## config.mk

```make
export PLATFORM = asap7
export DESIGN_NAME = toy_bpu_ras_rcnt
export DESIGN_NICKNAME = d
export VERILOG_FILES = /design/src/rtl/toy_bpu_ras_rcnt.sv
export SDC_FILE = /design/constraint.sdc
export NUM_CORES = 2
export LEC_CHECK = 0
export BUFFER_PORTS_ARGS = -buffer_cell BUFx2_ASAP7_75t_R
export CELL_PAD_IN_SITES_DETAIL_PLACEMENT = 1
export CELL_PAD_IN_SITES_GLOBAL_PLACEMENT = 2
export CORE_MARGIN = 0.75
export CORE_UTILIZATION = 38
export CORNER = BC
export DETAILED_ROUTE_END_ITERATION = 8
export PLACE_DENSITY = 0.84
export SLEW_MARGIN = 10
export SYNTH_ARGS = -nofsm -noshare
export SYNTH_HDL_FRONTEND = slang
export SYNTH_SLANG_ARGS = --single-unit
```

## constraint.sdc

```tcl
# times in ps, capacitances in fF
create_clock -name clk -period 573 [get_ports clk]
set_clock_uncertainty 15 [all_clocks]
set_input_delay 114.6 -clock clk [delete_from_list [all_inputs] [get_ports clk]]
set_output_delay 114.6 -clock clk [all_outputs]
set_load 10 [all_outputs]
```

## src/rtl/toy_bpu_ras_rcnt.sv

```systemverilog
// toy_bpu_ras_rcnt: return-address stack with per-entry repeat counters, kept as a
// speculative copy (predict side) and a committed copy (backend) that restores it on flush.
module toy_bpu_ras_rcnt_next #(
    parameter int AW    = 32,
    parameter int DEPTH = 16,
    parameter int CW    = 3,
    parameter int PW    = 4
) (
    input  logic                       en,
    input  logic                       call,
    input  logic                       ret,
    input  logic [AW-1:0]              ra,
    input  logic [DEPTH-1:0][AW-1:0]   addr,
    input  logic [DEPTH-1:0][CW-1:0]   cnt,
    input  logic [PW:0]                top,
    input  logic [PW:0]                btm,
    output logic [DEPTH-1:0][AW-1:0]   addr_n,
    output logic [DEPTH-1:0][CW-1:0]   cnt_n,
    output logic [PW:0]                top_n,
    output logic [PW:0]                btm_n
);
    logic [PW-1:0] ti;
    logic [PW-1:0] pi;
    logic          full;

    assign ti = top[PW-1:0] - PW'(1);

    // Pop is applied first so a call+ret pushes onto the post-pop stack.
    always_comb begin
        addr_n = addr;
        cnt_n  = cnt;
        top_n  = top;
        btm_n  = btm;
        if (en && ret && top != btm) begin
            if (cnt[ti] != '0) cnt_n[ti] = cnt[ti] - CW'(1);
            else top_n = top - (PW+1)'(1);
        end
        pi   = top_n[PW-1:0] - PW'(1);
        full = top_n[PW-1:0] == btm[PW-1:0] && top_n[PW] != btm[PW];
        if (en && call) begin
            if (top_n != btm && ra == addr[pi] && cnt_n[pi] != '1) cnt_n[pi] = cnt_n[pi] + CW'(1);
            else begin
                addr_n[top_n[PW-1:0]] = ra;
                cnt_n[top_n[PW-1:0]]  = '0;
                btm_n = full ? btm + (PW+1)'(1) : btm;
                top_n = top_n + (PW+1)'(1);
            end
        end
    end
endmodule

module toy_bpu_ras_rcnt #(
    parameter int ADDR_WIDTH = 32,
    parameter int RAS_DEPTH  = 16,
    parameter int CNT_WIDTH  = 3
) (
    input  logic                  clk,
    input  logic                  rst_n,
    input  logic                  pred_vld,
    input  logic                  pred_call,
    input  logic                  pred_ret,
    input  logic [ADDR_WIDTH-1:0] pred_pc,
    input  logic                  pred_is_cext,
    output logic                  top_vld,
    output logic [ADDR_WIDTH-1:0] top_pc,
    input  logic                  cmt_vld,
    input  logic                  cmt_call,
    input  logic                  cmt_ret,
    input  logic [ADDR_WIDTH-1:0] cmt_pc,
    input  logic                  cmt_is_cext,
    input  logic                  flush,
    output logic [15:0]           ovf_cnt
);
    localparam int RAS_PTR_WIDTH = $clog2(RAS_DEPTH);

    logic [RAS_DEPTH-1:0][ADDR_WIDTH-1:0] s_addr, s_addr_n, c_addr, c_addr_n;
    logic [RAS_DEPTH-1:0][CNT_WIDTH-1:0]  s_cnt, s_cnt_n, c_cnt, c_cnt_n;
    logic [RAS_PTR_WIDTH:0]               s_top, s_top_n, s_btm, s_btm_n;
    logic [RAS_PTR_WIDTH:0]               c_top, c_top_n, c_btm, c_btm_n;
    logic [ADDR_WIDTH-1:0]                pred_ra, cmt_ra;
    logic                                 s_en;

    assign pred_ra = pred_pc + (pred_is_cext ? ADDR_WIDTH'(2) : ADDR_WIDTH'(4));
    assign cmt_ra  = cmt_pc + (cmt_is_cext ? ADDR_WIDTH'(2) : ADDR_WIDTH'(4));
    assign s_en    = pred_vld && !flush;

    toy_bpu_ras_rcnt_next #(
        .AW(ADDR_WIDTH), .DEPTH(RAS_DEPTH), .CW(CNT_WIDTH), .PW(RAS_PTR_WIDTH)
    ) u_spec (
        .en(s_en), .call(pred_call), .ret(pred_ret), .ra(pred_ra),
        .addr(s_addr), .cnt(s_cnt), .top(s_top), .btm(s_btm),
        .addr_n(s_addr_n), .cnt_n(s_cnt_n), .top_n(s_top_n), .btm_n(s_btm_n)
    );

    toy_bpu_ras_rcnt_next #(
        .AW(ADDR_WIDTH), .DEPTH(RAS_DEPTH), .CW(CNT_WIDTH), .PW(RAS_PTR_WIDTH)
    ) u_cmt (
        .en(cmt_vld), .call(cmt_call), .ret(cmt_ret), .ra(cmt_ra),
        .addr(c_addr), .cnt(c_cnt), .top(c_top), .btm(c_btm),
        .addr_n(c_addr_n), .cnt_n(c_cnt_n), .top_n(c_top_n), .btm_n(c_btm_n)
    );

    // btm only advances when the oldest entry is dropped, so its movement is the overflow event.
    always_ff @(posedge clk or negedge rst_n) begin
        if (!rst_n) begin
            s_top   <= '0;
            s_btm   <= '0;
            c_top   <= '0;
            c_btm   <= '0;
            ovf_cnt <= '0;
        end else begin
            c_top <= c_top_n;
            c_btm <= c_btm_n;
            s_top <= flush ? c_top_n : s_top_n;
            s_btm <= flush ? c_btm_n : s_btm_n;
            if (s_en && s_btm_n != s_btm && ovf_cnt != 16'hFFFF) ovf_cnt <= ovf_cnt + 16'd1;
        end
    end

    always_ff @(posedge clk) begin
        c_addr <= c_addr_n;
        c_cnt  <= c_cnt_n;
        s_addr <= flush ? c_addr_n : s_addr_n;
        s_cnt  <= flush ? c_cnt_n : s_cnt_n;
    end

    assign top_vld = s_top != s_btm;
    assign top_pc  = top_vld ? s_addr[s_top[RAS_PTR_WIDTH-1:0] - RAS_PTR_WIDTH'(1)] : '0;
endmodule
```

==> results.json <==
{
  "outcome": "finished, violations left",
  "violations": "slew limit, setup timing",
  "die_area_mm2": 0.003428,
  "root_buffer": "BUFx16f",
  "p_seq_frac": 0.181,
  "setup_viol": 1186,
  "avgSynthCellArea_um2": 0.1211,
  "fin_crit_ps": 725.0,
  "grt_pass1_vias": 106003,
  "io_buffers": 123,
  "yosysTopAreaCell": "DFFHQNx1",
  "internal-power_mw": 19.46,
  "p_sw_frac": 0.4730,
  "cap_violations": 0,
  "drt-initial-drc-count": 4794,
  "setup_slack_ps": -152.0,
  "wl_per_cell_um": 5.502,
  "ys_seq_area_frac": 0.2751,
  "die_x_um": 58.55,
  "synth_area_mm2": 0.001237,
  "final_cells": 11991,
  "synthCells": 10216,
  "clock_latency_ps": 95,
  "ir_drop_mv": 16.16,
  "netlist.area_leader.share": 0.2641,
  "gp_congestion": 0.7180,
  "drv_slew": 55,
  "clock_sink_count": 1156,
  "cts_tree": "done",
  "firstDrtPassIters": 8,
  "htreeDepth": 3,
  "hold_violations": 0,
  "fmax_ghz": 1.379,
  "die_h_um": 58.55,
  "yosysWarnings": 1,
  "grt_max_degree": 128,
  "grt_pass1_wl_mm": 83.25,
  "critPathMaxFanout": 58,
  "crit_required_ps": 631,
  "n_antenna_cell": 0,
  "power.switching_mw": 17.46,
  "final_cell_area_mm2": 0.001460,
  "placed_cell_area_mm2": 0.001351,
  "grtUsageTotal": 0.2136,
  "cp.arrival_ps": 783,
  "synth.area.top_cells": "DFFHQNx1, OA211x2, NAND2x1",
  "end_kind": "flip-flop",
  "wl_mm": 65.98,
  "leakage_nw": 1039,
  "critPathKind": "reg -> reg",
  "max_stage_delay_ps": 50,
  "final_nets": 11377,
  "fillCellCount": 20238,
  "critical_path.cell_chain": "BUFx3, BUFx6f, BUFx16f, BUFx6f, AND5x1, AO31x2, AOI211x1, AOI221x1, BUFx3, NOR2x1, AO221x1, OR5x1, OR5x1, OA21x2, BUFx6f, NAND2x2, BUFx6f, AND3x1, AO221x1",
  "drc": 0,
  "gr-total-overflow": 0,
  "pre_cts_slack_ps": -121.5,
  "coreArea_mm2": 0.003249,
  "combPwrFrac": 0.730,
  "cts_buffers": 68,
  "rows": 211,
  "p_per_area_mw_per_mm2": 25300,
  "synth_seq_cells": 1156,
  "worst-slew-pin-transition_ps": 334.0,
  "synthTopCellsByCount": "DFFHQNx1, NAND2x1, BUFx2, INVx1, OA211x2",
  "path_common_cell": "BUFx6f",
  "clkPwrFrac": 0.089,
  "synth_ff_type": "DFFHQNx1",
  "utilization": 0.4493,
  "placedCellCount": 11524,
  "syn_to_final_growth_pct": 18.02,
  "rsz0062_at_grt": "yes",
  "ys_async_sr_fraction": 0.03114,
  "drive_above_1_share": 0.4236,
  "initial_core_util": 0.3807,
  "hp-class": "reg -> reg",
  "synth_most_common_cell": "DFFHQNx1",
  "slew_headroom": -0.04367,
  "cp-start-kind": "flip-flop",
  "io_pins": 124,
  "vias": 129339,
  "via_per_inst": 10.79,
  "place_hpwl_mm": 48.02,
  "ant_nets": 0,
  "path_clk_slew_ps": 15,
  "fin_crit_sh": 1.265,
  "crit_slowest_cell": "AND5x1",
  "cts_buffer_depth": 3,
  "reg2reg_slack_ps": -152,
  "synthDistinctLibCells": 54
}
==> final cells by class <==
type | instances | area [um2] | share of cell area
well taps | 635 | 18.52 | 0.01269
clock buffers | 106 | 37.67 | 0.02581
flip-flops and latches | 1156 | 340.2 | 0.2331
multi-input cells | 7103 | 787.5 | 0.5395
repair buffers | 2114 | 235.2 | 0.1612
clock inverters | 18 | 2.552 | 0.001748
inverters | 823 | 36.33 | 0.02489
tie cells | 36 | 1.575 | 0.001079
==> sequential cells by signal, summed over array words and instances, names as in the netlist <==
name	flops
c_addr	512
s_addr	512
c_cnt	48
s_cnt	48
ovf_cnt	16
c_btm	5
c_top	5
s_btm	5
s_top	5
==> metal layers <==
layer	GRT usage	routed length (um)	up-vias
M7	0.008409	231	-
M6	0.004557	342	34
M5	0.1130	5535	244
M4	0.1268	13620	2832
M3	0.4021	29170	16652
M2	0.4073	17070	69862
M1	-	-	39715
==> layout by cell type (no fill, tap or decap), drive strengths merged, types with 86 or more instances in the layout <==
cell type / instances
AND3: 618
AOI21: 164
OA211: 809
BUF: 2220
AND2: 373
AND4: 187
INV: 839
OAI21: 182
OR4: 202
OA21: 669
XNOR2: 131
NOR2: 178
AO22: 86
AO21: 493
AO32: 145
OR2: 100
NAND2: 1070
OR5: 122
AO221: 552
DFFHQN: 1120
OR3: 447
==> logic make-up after synthesis <==
| kind of cell | Yosys count | share of synthesized area |
|---|---|---|
| AND/OR/NAND/NOR | 3421 | 0.2546 |
| flip-flops | 1156 | 0.2751 |
| AO/OA/AOI/OAI | 3493 | 0.3476 |
| other | 1 | 0.00003537 |
| buffers and inverters | 1959 | 0.09851 |
| XOR/XNOR | 186 | 0.02413 |
==> through the flow <==
stage / power (mW) / hold slack (ps) / TNS [ps]
floorplan: 23.25 / 20.32 / -4658
global placement: 31.13 / 21.85 / -100766
detailed placement: 31.34 / 22.03 / -104267
CTS: 34.98 / 20.76 / -81445
global route: 36.95 / 23.62 / -112733
finish: 36.92 / 22.81 / -130289
==> worst max-delay path, delay by kind of cell (launching register included) <==
family          cells  cell delay [ps]
compound gates      6              131
simple gates        6              188
flops               1               46
buf+inv             7              177
==> power groups by stage <==
stage / clock (mW) / sequential [mW] / combinational, mW
4_1_cts: 3.24 / 6.60 / 25.1
6_report: 3.30 / 6.67 / 27.0
5_1_grt: 3.33 / 6.69 / 26.9
3_3_place_gp: 0 / 6.68 / 24.4
3_5_place_dp: 0 / 6.70 / 24.6
2_1_floorplan: 0 / 6.42 / 16.8
==> what timing repair did <==
item                        CTS  global route
gates resized for setup     174           435
gates cloned                 11            62
pin swaps                    56           167
setup buffers                73           198
setup endpoints to repair  1186          1185
hold buffers                  0             0
==> final timing paths <==
kind	startpoint	endpoint	cells past startpoint
max in group asynchronous	rst_n	c_top[1]$_DFF_PN0_	1
worst min-delay path	c_addr[127]$_DFF_P_	c_addr[127]$_DFF_P_	1
min in group asynchronous	rst_n	ovf_cnt[6]$_DFFE_PN0P_	1
worst max-delay path	s_top[0]$_DFF_PN0_	s_addr[394]$_DFFE_PP_	19
worst max register to register	s_top[0]$_DFF_PN0_	s_addr[394]$_DFFE_PP_	19
worst min register to register	c_addr[127]$_DFF_P_	c_addr[127]$_DFF_P_	1
Note: power is estimated with default switching activity, not from simulation.
